## config.mk

```make
export PLATFORM = asap7
export DESIGN_NAME = led_band_fc_receiver_flat
export DESIGN_NICKNAME = d
export VERILOG_FILES = /design/src/rtl/led_band_pkg.sv /design/src/rtl/led_band_fc_receiver_if.sv /design/src/rtl/led_band_lat_decoder.sv /design/src/rtl/led_band_fc_receiver.sv /design/src/flat_wrapper.sv
export SDC_FILE = /design/constraint.sdc
export NUM_CORES = 1
export LEC_CHECK = 0
export BUFFER_PORTS_ARGS = -buffer_cell BUFx4_ASAP7_75t_R
export CAP_MARGIN = 20
export CORE_MARGIN = 1.2
export CORE_UTILIZATION = 40
export CORNER = BC
export DETAILED_ROUTE_END_ITERATION = 10
export PLACE_DENSITY = 0.7
export SYNTH_ARGS = -nofsm -noshare
export SYNTH_HDL_FRONTEND = slang
export SYNTH_SLANG_ARGS = --single-unit
export TNS_END_PERCENT = 10
```

## constraint.sdc

```tcl
# times in ps, capacitances in fF
create_clock -name clk -period 370 [get_ports clk]
set_input_delay 37 -clock clk [delete_from_list [all_inputs] [get_ports clk]]
set_output_delay 37 -clock clk [all_outputs]
set_load 2 [all_outputs]
```

## src/rtl/led_band_pkg.sv

```systemverilog
// rtl/led_band_pkg.sv - shared constants and state type for the LED-band FC receiver
package led_band_pkg;
  localparam int FC_WIDTH = 48;

  // Commands are identified by the number of SCLK posedges seen while LAT is high
  localparam logic [4:0] CMD_WRTGS     = 5'd1;
  localparam logic [4:0] CMD_LATGS     = 5'd3;
  localparam logic [4:0] CMD_WRTFC     = 5'd5;
  localparam logic [4:0] CMD_LINERESET = 5'd7;
  localparam logic [4:0] CMD_READFC    = 5'd11;
  localparam logic [4:0] CMD_TMGRST    = 5'd13;
  localparam logic [4:0] CMD_FCWRTEN   = 5'd15;

  typedef enum logic {RX_IDLE, RX_ARMED} fc_rx_state_t;
endpackage

```

## src/rtl/led_band_fc_receiver_if.sv

```systemverilog
// rtl/led_band_fc_receiver_if.sv - serial line inputs and decoded FC/command outputs
interface led_band_fc_receiver_if;
  import led_band_pkg::*;

  logic                SCLK;
  logic                LAT;
  logic                SIN;
  logic [FC_WIDTH-1:0] fc;
  logic                fc_update;
  logic                fc_armed;
  logic                cmd_valid;
  logic [3:0]          cmd_code;
  logic                cmd_error;

  modport master (
    output SCLK, LAT, SIN,
    input  fc, fc_update, fc_armed, cmd_valid, cmd_code, cmd_error
  );

  modport slave (
    input  SCLK, LAT, SIN,
    output fc, fc_update, fc_armed, cmd_valid, cmd_code, cmd_error
  );
endinterface

```

## src/rtl/led_band_lat_decoder.sv

```systemverilog
// rtl/led_band_lat_decoder.sv - SCLK/LAT edge detection and LAT pulse width counter
module led_band_lat_decoder (
  input  logic       clk,
  input  logic       rst,
  input  logic       sclk,
  input  logic       lat,
  output logic       sclk_rise,
  output logic       lat_fall,
  output logic [4:0] width
);
  logic prev_sclk;
  logic prev_lat;

  assign sclk_rise = sclk & ~prev_sclk;
  assign lat_fall  = prev_lat & ~lat;

  // Width is held through the lat_fall sample so the decoder can read it, then cleared
  always_ff @(posedge clk or posedge rst) begin
    if (rst) begin
      prev_sclk <= 1'b0;
      prev_lat  <= 1'b0;
      width     <= 5'd0;
    end else begin
      prev_sclk <= sclk;
      prev_lat  <= lat;
      if (lat_fall)
        width <= 5'd0;
      else if (sclk_rise && lat && width != 5'd31)
        width <= width + 5'd1;
    end
  end
endmodule

```

## src/rtl/led_band_fc_receiver.sv

```systemverilog
// rtl/led_band_fc_receiver.sv - LED-band driver-side receiver: command decode and FC commit
module led_band_fc_receiver
  import led_band_pkg::*;
#(
  parameter logic [FC_WIDTH-1:0] DEFAULT_FC = 48'h5c0201008048,
  parameter int                  FC_BITS    = 48
) (
  input  logic                   clk,
  input  logic                   rst,
  led_band_fc_receiver_if.slave  bus
);
  localparam logic [5:0] FC_BITS_CNT = 6'(FC_BITS);

  logic                sclk_rise;
  logic                lat_fall;
  logic [4:0]          width;
  logic                data_bit;
  fc_rx_state_t        state_q, state_d;
  logic [5:0]          bit_cnt, bit_cnt_d, cnt_base;
  logic [FC_WIDTH-1:0] shreg;
  logic [FC_WIDTH-1:0] fc_q;
  logic                clr_cnt, commit, valid_d, err_d;
  logic                fc_update_q, cmd_valid_q, cmd_error_q;
  logic [3:0]          cmd_code_q;

  led_band_lat_decoder u_lat_decoder (
    .clk       (clk),
    .rst       (rst),
    .sclk      (bus.SCLK),
    .lat       (bus.LAT),
    .sclk_rise (sclk_rise),
    .lat_fall  (lat_fall),
    .width     (width)
  );

  assign data_bit = sclk_rise & ~bus.LAT;

  always_comb begin
    state_d = state_q;
    clr_cnt = 1'b0;
    commit  = 1'b0;
    valid_d = 1'b0;
    err_d   = 1'b0;
    if (lat_fall) begin
      if (width == 5'd0 || width > 5'd15) begin
        err_d = 1'b1;
      end else begin
        valid_d = 1'b1;
        case (state_q)
          RX_IDLE: begin
            if (width == CMD_FCWRTEN) begin
              state_d = RX_ARMED;
              clr_cnt = 1'b1;
            end else if (width == CMD_WRTFC) begin
              err_d = 1'b1;
            end
          end
          RX_ARMED: begin
            if (width == CMD_FCWRTEN) begin
              clr_cnt = 1'b1;
            end else if (width == CMD_WRTFC) begin
              state_d = RX_IDLE;
              if (bit_cnt == FC_BITS_CNT) commit = 1'b1;
              else                        err_d  = 1'b1;
            end else begin
              state_d = RX_IDLE;
              err_d   = 1'b1;
            end
          end
        endcase
      end
    end

    // A data bit coinciding with lat_fall is counted against the state being entered
    cnt_base  = clr_cnt ? 6'd0 : bit_cnt;
    bit_cnt_d = cnt_base;
    if (data_bit && state_d == RX_ARMED && cnt_base != 6'd63)
      bit_cnt_d = cnt_base + 6'd1;
  end

  always_ff @(posedge clk or posedge rst) begin
    if (rst) begin
      state_q     <= RX_IDLE;
      bit_cnt     <= 6'd0;
      shreg       <= '0;
      fc_q        <= DEFAULT_FC;
      fc_update_q <= 1'b0;
      cmd_valid_q <= 1'b0;
      cmd_error_q <= 1'b0;
      cmd_code_q  <= 4'd0;
    end else begin
      state_q     <= state_d;
      bit_cnt     <= bit_cnt_d;
      if (data_bit) shreg <= {shreg[FC_WIDTH-2:0], bus.SIN};
      if (commit)   fc_q  <= shreg;
      fc_update_q <= commit;
      cmd_valid_q <= valid_d;
      cmd_error_q <= err_d;
      if (valid_d)  cmd_code_q <= width[3:0];
    end
  end

  assign bus.fc        = fc_q;
  assign bus.fc_update = fc_update_q;
  assign bus.fc_armed  = (state_q == RX_ARMED);
  assign bus.cmd_valid = cmd_valid_q;
  assign bus.cmd_code  = cmd_code_q;
  assign bus.cmd_error = cmd_error_q;
endmodule

```

## src/flat_wrapper.sv

```systemverilog
// flat-port wrapper written by rule: the top's interface ports become plain ports
module led_band_fc_receiver_flat import led_band_pkg::*;
#(
  parameter logic [FC_WIDTH-1:0] DEFAULT_FC = 48'h5c0201008048,
  parameter int                  FC_BITS    = 48
)
  (clk, rst, bus_SCLK, bus_LAT, bus_SIN, bus_fc, bus_fc_update, bus_fc_armed, bus_cmd_valid, bus_cmd_code, bus_cmd_error);
  led_band_fc_receiver_if bus_i ();
  input  logic clk;
  input  logic rst;
  input wire logic [$bits(bus_i.SCLK)-1:0] bus_SCLK;
  input wire logic [$bits(bus_i.LAT)-1:0] bus_LAT;
  input wire logic [$bits(bus_i.SIN)-1:0] bus_SIN;
  output wire logic [$bits(bus_i.fc)-1:0] bus_fc;
  output wire logic [$bits(bus_i.fc_update)-1:0] bus_fc_update;
  output wire logic [$bits(bus_i.fc_armed)-1:0] bus_fc_armed;
  output wire logic [$bits(bus_i.cmd_valid)-1:0] bus_cmd_valid;
  output wire logic [$bits(bus_i.cmd_code)-1:0] bus_cmd_code;
  output wire logic [$bits(bus_i.cmd_error)-1:0] bus_cmd_error;
  assign bus_i.SCLK = bus_SCLK;
  assign bus_i.LAT = bus_LAT;
  assign bus_i.SIN = bus_SIN;
  assign bus_fc = bus_i.fc;
  assign bus_fc_update = bus_i.fc_update;
  assign bus_fc_armed = bus_i.fc_armed;
  assign bus_cmd_valid = bus_i.cmd_valid;
  assign bus_cmd_code = bus_i.cmd_code;
  assign bus_cmd_error = bus_i.cmd_error;
  led_band_fc_receiver #(.DEFAULT_FC(DEFAULT_FC), .FC_BITS(FC_BITS)) u_core (.clk(clk), .rst(rst), .bus(bus_i));
endmodule
```

======== Word level (Yosys, flattened, before mapping) ========
Cells that the tools add are included.
word-level totals
  output and inout bits ................... 56
  register bits after elaboration ......... 117
  input bits .............................. 5
  word-level logic and storage cells ...... 57
operators by class
  mux-type cells .......................... 25
  reduce and logical (&&, ||, !) cells .... 7
  magnitude comparators ................... 1
  equal/unequal tests ..................... 5
  add/subtract/negate cells ............... 2
  bitwise gates (word level) .............. 6
operators by type and width
  kind                                                                   count
  1-bit 2-to-1 mux                                                       20
  6-bit 2-to-1 mux                                                       2
  5-bit 2-to-1 mux                                                       2
  6-bit by 1-bit adder with 6-bit output, second input constant          1
  6-bit equality test, second input constant                             1
  6-bit != test, second input constant                                   1
  5-bit by 1-bit adder with 5-bit output, second input constant          1
  5-bit by 3-bit equality test with 1-bit output, second input constant  1
  5-bit by 4-bit equality test with 1-bit output, second input constant  1
  5-bit by 4-bit > comparator with 1-bit output, second input constant   1
  5-bit logical NOT                                                      1
  5-bit != test, second input constant                                   1
  1-bit logical AND                                                      4
  1-bit bitwise AND                                                      3
  1-bit inverter                                                         3
  1-bit one-hot mux with 2 select lines                                  1
  2-bit nonzero test                                                     1
  1-bit logical OR                                                       1

======== Depth between registers and ports, before layout ========
Gate-level depths: netlist of the first run.
  word-level depth ........................ 8
  depth in mapped cells ................... 9
  gate-level depth less buffers ........... 5

======== By module ========
A second synthesis of the first run with hierarchy kept.
second synthesis, totals
  cells, all modules ...................... 485
  area, all modules ....................... 77.843 µm²
modules (own cells, without submodules)
  module                times used  seq. area each (µm²)  area an instance (µm²)  cells each
  led_band_fc_receiver  1           41.699                72.725                  452
  led_band_lat_decoder  1           2.654                 5.118                   33

======== Least setup slack after synthesis of the first run ========
No wires, ideal clock.
  path type ............................... reg-to-reg
  from .................................... reg u_core.u_lat_decoder.prev_lat
  to ...................................... reg u_core.fc_q[19] (netlist: u_core.bus.fc[19])
  arrival time ............................ 207.2 ps
  data required time ...................... 354.8 ps
  clock period less this slack ............ 222.4 ps
  path buffers ............................ 4
  stages on the path, launching flop included .. 10
  slack ................................... 147.6 ps
  setup time .............................. 15.2 ps
  cell sequence ........................... DFFASRHQNx1 -> OR2x2 -> BUFx6f -> OR3x1 -> BUFx3 -> OR4x1 -> BUFx6f -> BUFx6f -> AND2x2 -> AOI21x1
on the way
  word-level cells in the longest chain between the ends .. 2
RTL lines
  item                    line                        text
  start, declared         led_band_lat_decoder.sv:12  logic prev_lat;
  start signal, assigned  led_band_lat_decoder.sv:25  prev_lat <= lat;
  1-bit bitwise AND       led_band_lat_decoder.sv:15  assign lat_fall = prev_lat & ~lat;
  1-bit 2-to-1 mux        led_band_fc_receiver.sv:44  if (lat_fall) begin
  end signal, assigned    led_band_fc_receiver.sv:95  if (commit) fc_q <= shreg;
  end, declared           led_band_fc_receiver.sv:21  logic [FC_WIDTH-1:0] fc_q;
No other way between the ends.
A chain may end at the register's enable or synchronous reset.

======== Worst setup path in the final report of the first run ========
  from .................................... reg u_core.u_lat_decoder.width[2]
  to ...................................... reg u_core.fc_q[17] (netlist: u_core.bus.fc[17])
on the way
  word-level cells in the longest chain between the ends .. 6
  elaborated cells on any way between the ends .. 10
  those cells by class .................... order compare: 1; eq/ne: 2; mux: 5; reduce/logical: 2
RTL lines
  item                                            line                        text
  start, declared                                 led_band_lat_decoder.sv:9   output logic [4:0] width
  start signal, assigned                          led_band_lat_decoder.sv:29  width <= width + 5'd1;
  5-bit by 3-bit equality test with 1-bit output  led_band_fc_receiver.sv:61  end else if (width == CMD_WRTFC) begin
  1-bit 2-to-1 mux                                led_band_fc_receiver.sv:61
  1-bit 2-to-1 mux                                led_band_fc_receiver.sv:59  if (width == CMD_FCWRTEN) begin
  1-bit 2-to-1 mux                                led_band_fc_receiver.sv:49  case (state_q)
  1-bit 2-to-1 mux (*)                            led_band_fc_receiver.sv:45  if (width == 5'd0 || width > 5'd15) begin
  1-bit 2-to-1 mux (*)                            led_band_fc_receiver.sv:44
Mark *: on every way between the ends. The rest lies on a longest branch, timed or not.

==> results.json, run 1 <==
{
  "status": "complete, no violations",
  "ant_nets": 0,
  "fin_setup_tns_ps": 0,
  "drv_cap": 0,
  "fin_crit_sh": 0.735,
  "die_area_um2": 264,
  "ys_ff_latch": 117,
  "synth_compound_area_frac": 0.168,
  "drt_iter0_markers": 193,
  "relSlewSlack": 0.521,
  "ys_types": 28,
  "synth_simple_gate_area_share": 0.172,
  "cts-root-buf": "BUFx4",
  "synth_cells": 476,
  "cts_inserted_buffers": 17,
  "power_mw": 1.08,
  "numPortBuffers": 60,
  "post_route_cells_drive_above_1_share": 0.335,
  "worst_ep_required_time_ps": 414,
  "grt_usage": 0.0621,
  "grt_pass1_vias": 4423,
  "chipHeight_um": 16.2,
  "worstMarginPinSlew_ps": 153,
  "layout.cells.non_filler": 771,
  "clock-skew-final_ps": 3.31,
  "syn_area_um2": 76.6,
  "area_growth_pct": 23.7,
  "core_um2": 186,
  "start_util": 0.412,
  "final-hold-violation-count": 0,
  "critPathMaxFanout": 48,
  "wl_per_cell_um": 1.62,
  "postCtsSetupBuffers": 0,
  "grt_start_max_net_pins": 57,
  "hp-class": "in -> reg",
  "synth_area_per_cell_um2": 0.161,
  "grt_first_pass_wirelength_um": 2140,
  "cts_tree": "built",
  "cts.clk_slew.worst_paths_ps": 11,
  "fmax_mhz": 3680,
  "gp_congestion": 0.545,
  "via_count": 4670,
  "ys_warn_count": 1,
  "setup_viol": 0,
  "cp.arrival_ps": 316,
  "wl_um": 1250,
  "drt-pass1-iter-count": 4,
  "synth_xor_area_frac": 0.00837,
  "antenna_cells": 0,
  "power.density_nw_per_um2": 11400,
  "dp.cells": 734,
  "cts.sinks": 117,
  "power.leakage_nw": 59.6,
  "wl_m4_um": 92,
  "num_rows": 50,
  "grt_overflow": 0,
  "htreeDepth": 4,
  "ios": 61,
  "clkLatencyLatePin_ps": 60,
  "synth_ff_type": "DFFASRHQNx1",
  "fp.dieW_um": 16.2,
  "synth-seq-area-share": 0.579,
  "synth_comb_area_leader": "simple AND/OR/NAND/NOR gates",
  "crit_type": "reg -> reg",
  "start_kind": "flip-flop",
  "synthAdderAreaFrac": 0,
  "clk_path_buf_depth": 2,
  "final-max-slew-violation-count": 0,
  "hpwlAfterDp_um": 859,
  "async_flop_share": 1.00,
  "layout_min_cycle_time_ps": 272,
  "ir_worst_vdd_uv": 3650,
  "viasPerCell": 6.06,
  "rsz0062_at_grt": "false",
  "fin_nets": 663,
  "wl_m3_um": 622,
  "endpoint_kind": "flip-flop",
  "wl_m2_um": 500,
  "drc": 0,
  "utilization": 0.510
}
==> path summary, 6_finish.rpt <==
| path | from | to | slack, ps | cells past startpoint |
|---|---|---|---|---|
| max | u_core.u_lat_decoder.width[2] | u_core.bus.fc[17] | 98 | 6 |
| min | bus_SCLK | u_core.u_lat_decoder.prev_sclk | 7 | 3 |
| max reg2reg | u_core.u_lat_decoder.width[2] | u_core.bus.fc[17] | 98 | 6 |
| min reg2reg | u_core.shreg[32] | u_core.bus.fc[32] | 41 | 1 |
| max in group asynchronous | rst | u_core.bus.cmd_code[2] | 272 | 3 |
| min in group asynchronous | rst | u_core.bus.fc[16] | 9 | 2 |
==> cell families after synthesis <==
group / count (synthesis)
simple gates: 145
flops: 117
compound gates: 111
buf+inv: 98
xor+xnor: 4
other cells: 1
==> routing by layer <==
layer | global-route usage | up-vias | part of all wire
M6 | 0 | 0 | 0
M5 | 0.0193 | 0 | 0.026
M2 | 0.141 | 2669 | 0.40
M4 | 0.0225 | 50 | 0.074
M7 | 0 | - | 0
M1 | - | 1749 | -
M3 | 0.122 | 202 | 0.50
==> synthesized netlist by cell type (3+ instances only) <==
master / number / area share
OR2x2: 4 / 0.0046
AO21x1: 3 / 0.0034
INVx1: 72 / 0.041
BUFx6f: 6 / 0.011
DFFASRHQNx1: 117 / 0.58
BUFx3: 3 / 0.0034
OR3x1: 6 / 0.0068
NOR2x1: 6 / 0.0068
NAND3x1: 3 / 0.0063
OA21x2: 7 / 0.0093
AND2x2: 100 / 0.11
XNOR2x2: 3 / 0.0063
AND4x1: 5 / 0.0067
AOI21x1: 95 / 0.14
BUFx2: 16 / 0.015
OR4x1: 4 / 0.0053
NAND2x1: 7 / 0.0080
AND3x1: 6 / 0.0068
==> power by group <==
group / internal (mW) / leakage, nW / total [mW] / switching [mW]
clock: 0.360 / 4.76 / 0.555 / 0.196
sequential: 0.422 / 14.7 / 0.440 / 0.0181
combinational: 0.0332 / 40.1 / 0.0812 / 0.0480
==> area by class of cell <==
cell class | instances | area, um2
Fill cell | 901 | 91.1
Sequential cell | 117 | 44.4
Multi-Input combinational cell | 260 | 26.7
Timing Repair Buffer | 72 | 7.16
Tie cell | 117 | 5.12
Clock buffer | 26 | 4.80
Inverter | 73 | 3.24
Tap cell | 100 | 2.92
Clock inverter | 6 | 0.467
==> layout by cell type (no fill, tap or decap), drive strengths merged, types with 2 or more instances in the layout <==
cell type,synthesis,final
NOR2,6,6
AND3,6,6
OR3,6,6
NAND3,3,3
AND4,5,5
TIEHI,1,117
NAND2,7,7
OR2,4,4
AO21,3,3
BUF,25,98
AOI21,95,95
XNOR2,3,3
OR4,4,4
DFFASRHQN,117,117
OA21,7,7
OA211,2,2
AO32,2,2
INV,73,79
AND2,100,100
OR5,2,2
==> registers in the layout (all words and copies together) (netlist names) <==
register and count:
u_core.bit_cnt 6, u_core.bus.cmd_code 4, u_core.bus.cmd_error 1, u_core.bus.cmd_valid 1, u_core.bus.fc 48, u_core.bus.fc_armed 1
u_core.bus.fc_update 1, u_core.shreg 48, u_core.u_lat_decoder.prev_lat 1, u_core.u_lat_decoder.prev_sclk 1, u_core.u_lat_decoder.width 5
==> per-stage QoR <==
stage	setup WS [ps]	hold WS (ps)	cell area (um2)
after floorplan	18.8	27.0	81.7
after global placement	113	41.1	89.2
after detailed placement	110	42.0	89.2
after CTS	107	5.39	94.8
after global routing	95.6	3.09	94.8
final	98.2	7.11	94.8
==> worst max-delay path, stage by stage, from the launching register on <==
cell         delay (ps)
DFFASRHQNx1          60
AND4x1               26
OR3x1                39
OR4x1                36
BUFx3                39
AND2x2               30
AOI21x1               9
==> what timing repair did <==
action	CTS	global route
hold buffers	5	0
hold endpoints to repair	3	0
resized for setup	0	0
No activity file was read; power rests on OpenSTA's default activity.
==> run 2, diff against run 1 <==
--- a/config.mk
+++ b/config.mk
@@ -11,7 +11,7 @@
 export CORE_UTILIZATION = 40
 export CORNER = BC
 export DETAILED_ROUTE_END_ITERATION = 10
-export PLACE_DENSITY = 0.7
+export PLACE_DENSITY = 0.72
 export SYNTH_ARGS = -nofsm -noshare
 export SYNTH_HDL_FRONTEND = slang
 export SYNTH_SLANG_ARGS = --single-unit
==> constraint.sdc (replaced) <==
# times in ps, capacitances in fF
create_clock -name clk -period 230 [get_ports clk]
set_input_delay 23 -clock clk [delete_from_list [all_inputs] [get_ports clk]]
set_output_delay 23 -clock clk [all_outputs]
set_load 2 [all_outputs]
==> run 2 against run 1 <==
Setup slack lost 93 ps. Final cell count increased by 1.9%. Core utilization increased by 0.78 points. Critical path type unchanged. Highest routed layer unchanged.
==> results.json, run 2 (synthesis gave the netlist of run 1 again) <==
{
  "final-hold-violation-count": 0,
  "critPathMaxFanout": 22,
  "p_int_mw": 1.28,
  "fin_crit_sh": 0.976,
  "chipHeight_um": 16.2,
  "p_clk_frac": 0.511,
  "ff2ff_path_depth": 6,
  "hpwlAfterDp_um": 913,
  "crit_chain": "AND4x1, OR3x1, OR4x2, BUFx6f, AND2x2, AOI21x1",
  "m2_usage": 0.139,
  "cts_inserted_buffers": 17,
  "busiest_layer": "M2",
  "ios": 61,
  "viasPerCell": 6.02,
  "num_rows": 50,
  "cp.arrival_ps": 269,
  "grt_pass1_vias": 4517,
  "crit_type": "reg -> reg",
  "switching_share": 0.258,
  "fin_ws_ps": 5.61,
  "grt_overflow": 0,
  "core_um2": 186,
  "cp.depth": 6,
  "drv_cap": 0,
  "layout_common_cells": "117 x DFFASRHQNx1, 117 x TIEHIx1, 100 x AND2x2",
  "clk_path_buf_depth": 2,
  "cts.sinks": 117,
  "relSlewSlack": 0.622,
  "p_comb_frac": 0.079,
  "htreeDepth": 4,
  "fmax_mhz": 4460,
  "ir_worst_vdd_uv": 5950,
  "antenna_cells": 0,
  "grt_use_m3": 0.125,
  "critPathBufInv": 1,
  "crit_family": "simple AND/OR/NAND/NOR gates",
  "die_area_um2": 264,
  "seqPwrFrac": 0.410,
  "cts-root-buf": "BUFx4",
  "area_growth_pct": 25.6,
  "hp-class": "in -> reg",
  "clock-skew-final_ps": 6.59,
  "max_stage_delay_ps": 58,
  "critical_path.slowest_cell": "DFFASRHQNx1",
  "power.density_nw_per_um2": 17900,
  "grt_start_max_net_pins": 48,
  "start_kind": "flip-flop",
  "fin_nets": 678,
  "drt-pass1-iter-count": 4,
  "start_util": 0.412,
  "drt_iter0_markers": 153,
  "cts_tree": "built",
  "worst_ep_required_time_ps": 275,
  "power_mw": 1.72,
  "clkLatencyLatePin_ps": 63,
  "drc": 0,
  "grt_use_m4": 0.0299,
  "p_sw_uw": 445,
  "endpoint_kind": "flip-flop",
  "hold_slack_ps": 2.03,
  "post_route_cells_drive_above_1_share": 0.353,
  "min_delay_path_depth": 4,
  "setup_viol": 0,
  "place_ws_ps": 14.0,
  "layout_min_cycle_time_ps": 224,
  "final-max-slew-violation-count": 0,
  "status": "complete, no violations",
  "cts.clk_slew.worst_paths_ps": 11,
  "fp.dieW_um": 16.2,
  "wl_per_cell_um": 1.67,
  "gp_congestion": 0.530,
  "wl_um": 1310,
  "power.leakage_nw": 61.7,
  "grt_first_pass_wirelength_um": 2160,
  "utilization": 0.518,
  "worstMarginPinSlew_ps": 121,
  "grt_usage": 0.0628,
  "numPortBuffers": 60,
  "rsz0062_at_grt": "true",
  "via_count": 4733,
  "ant_nets": 0
}
==> run 2: changes by cell type in the layout (fill, tap and decap cells not counted) <==
| cell | previous run | this run |
|---|---|---|
| INVx4 | 2 | 5 |
| INVx5 | 0 | 2 |
| OR4x2 | 0 | 1 |
| BUFx12 | 1 | 2 |
| BUFx4f | 0 | 1 |
| BUFx6f | 1 | 6 |
| BUFx2 | 7 | 12 |
| INVx3 | 5 | 3 |
| INVx2 | 1 | 2 |
| BUFx8 | 6 | 2 |
| BUFx3 | 6 | 10 |
| OR4x1 | 4 | 3 |
| INVx1 | 71 | 70 |
==> run 2: final cells by class <==
type	count	area, um2
flip-flops and latches	117	44.4
multi-input cells	260	26.8
clock inverters	9	0.787
fillers	905	89.7
clock buffers	23	4.33
repair buffers	87	8.72
tie cells	117	5.12
well taps	100	2.92
inverters	73	3.25
==> run 2: final timing paths <==
kind | startpoint | endpoint | slack, ps
max in group asynchronous | rst | u_core.bus.fc[35] | 142
min | bus_SCLK | u_core.u_lat_decoder.prev_sclk | 2
max | u_core.u_lat_decoder.width[1] | u_core.bus.fc[6] | 6
min in group asynchronous | rst | u_core.shreg[16] | 10
max reg2reg | u_core.u_lat_decoder.width[1] | u_core.bus.fc[6] | 6
min reg2reg | u_core.shreg[23] | u_core.bus.fc[23] | 39
==> run 2: power by group through the flow <==
stage          registers [mW]  clock network [mW]  logic (mW)
2_1_floorplan           0.720                   0      0.0980
6_report                0.706               0.879       0.137
4_1_cts                 0.707               0.884       0.136
5_1_grt                 0.708               0.914       0.145
3_5_place_dp            0.720                   0       0.132
3_3_place_gp            0.720                   0       0.131
==> run 2: stage by stage <==
stage                     std cells  instance area [um2]  TNS [ps]
after CTS                       784                 96.0         0
final                           786                 96.2         0
after global placement          743                 90.2         0
after global routing            786                 96.2    -0.341
after floorplan                 592                 81.7         0
after detailed placement        743                 90.2         0
==> run 2: what timing repair did <==
item,CTS,global route
hold buffers,9,1
endpoints found under the setup margin,0,7
setup buffers,0,0
hold endpoints to repair,39,1
gates resized for setup,0,4
==> run 2: worst min-delay path, delay by kind of cell <==
| family | cells | cell delay (ps) |
|---|---|---|
| buffers and inverters | 4 | 54 |
==> run 2: metal layers <==
| metal | part of all wire | up-vias | wire length [um] |
|---|---|---|---|
| M1 | - | 1779 | - |
| M4 | 0.10 | 36 | 135 |
| M2 | 0.35 | 2662 | 464 |
| M3 | 0.52 | 256 | 685 |
| M7 | 0 | - | 0 |
| M5 | 0.021 | 0 | 27 |
| M6 | 0 | 0 | 0 |
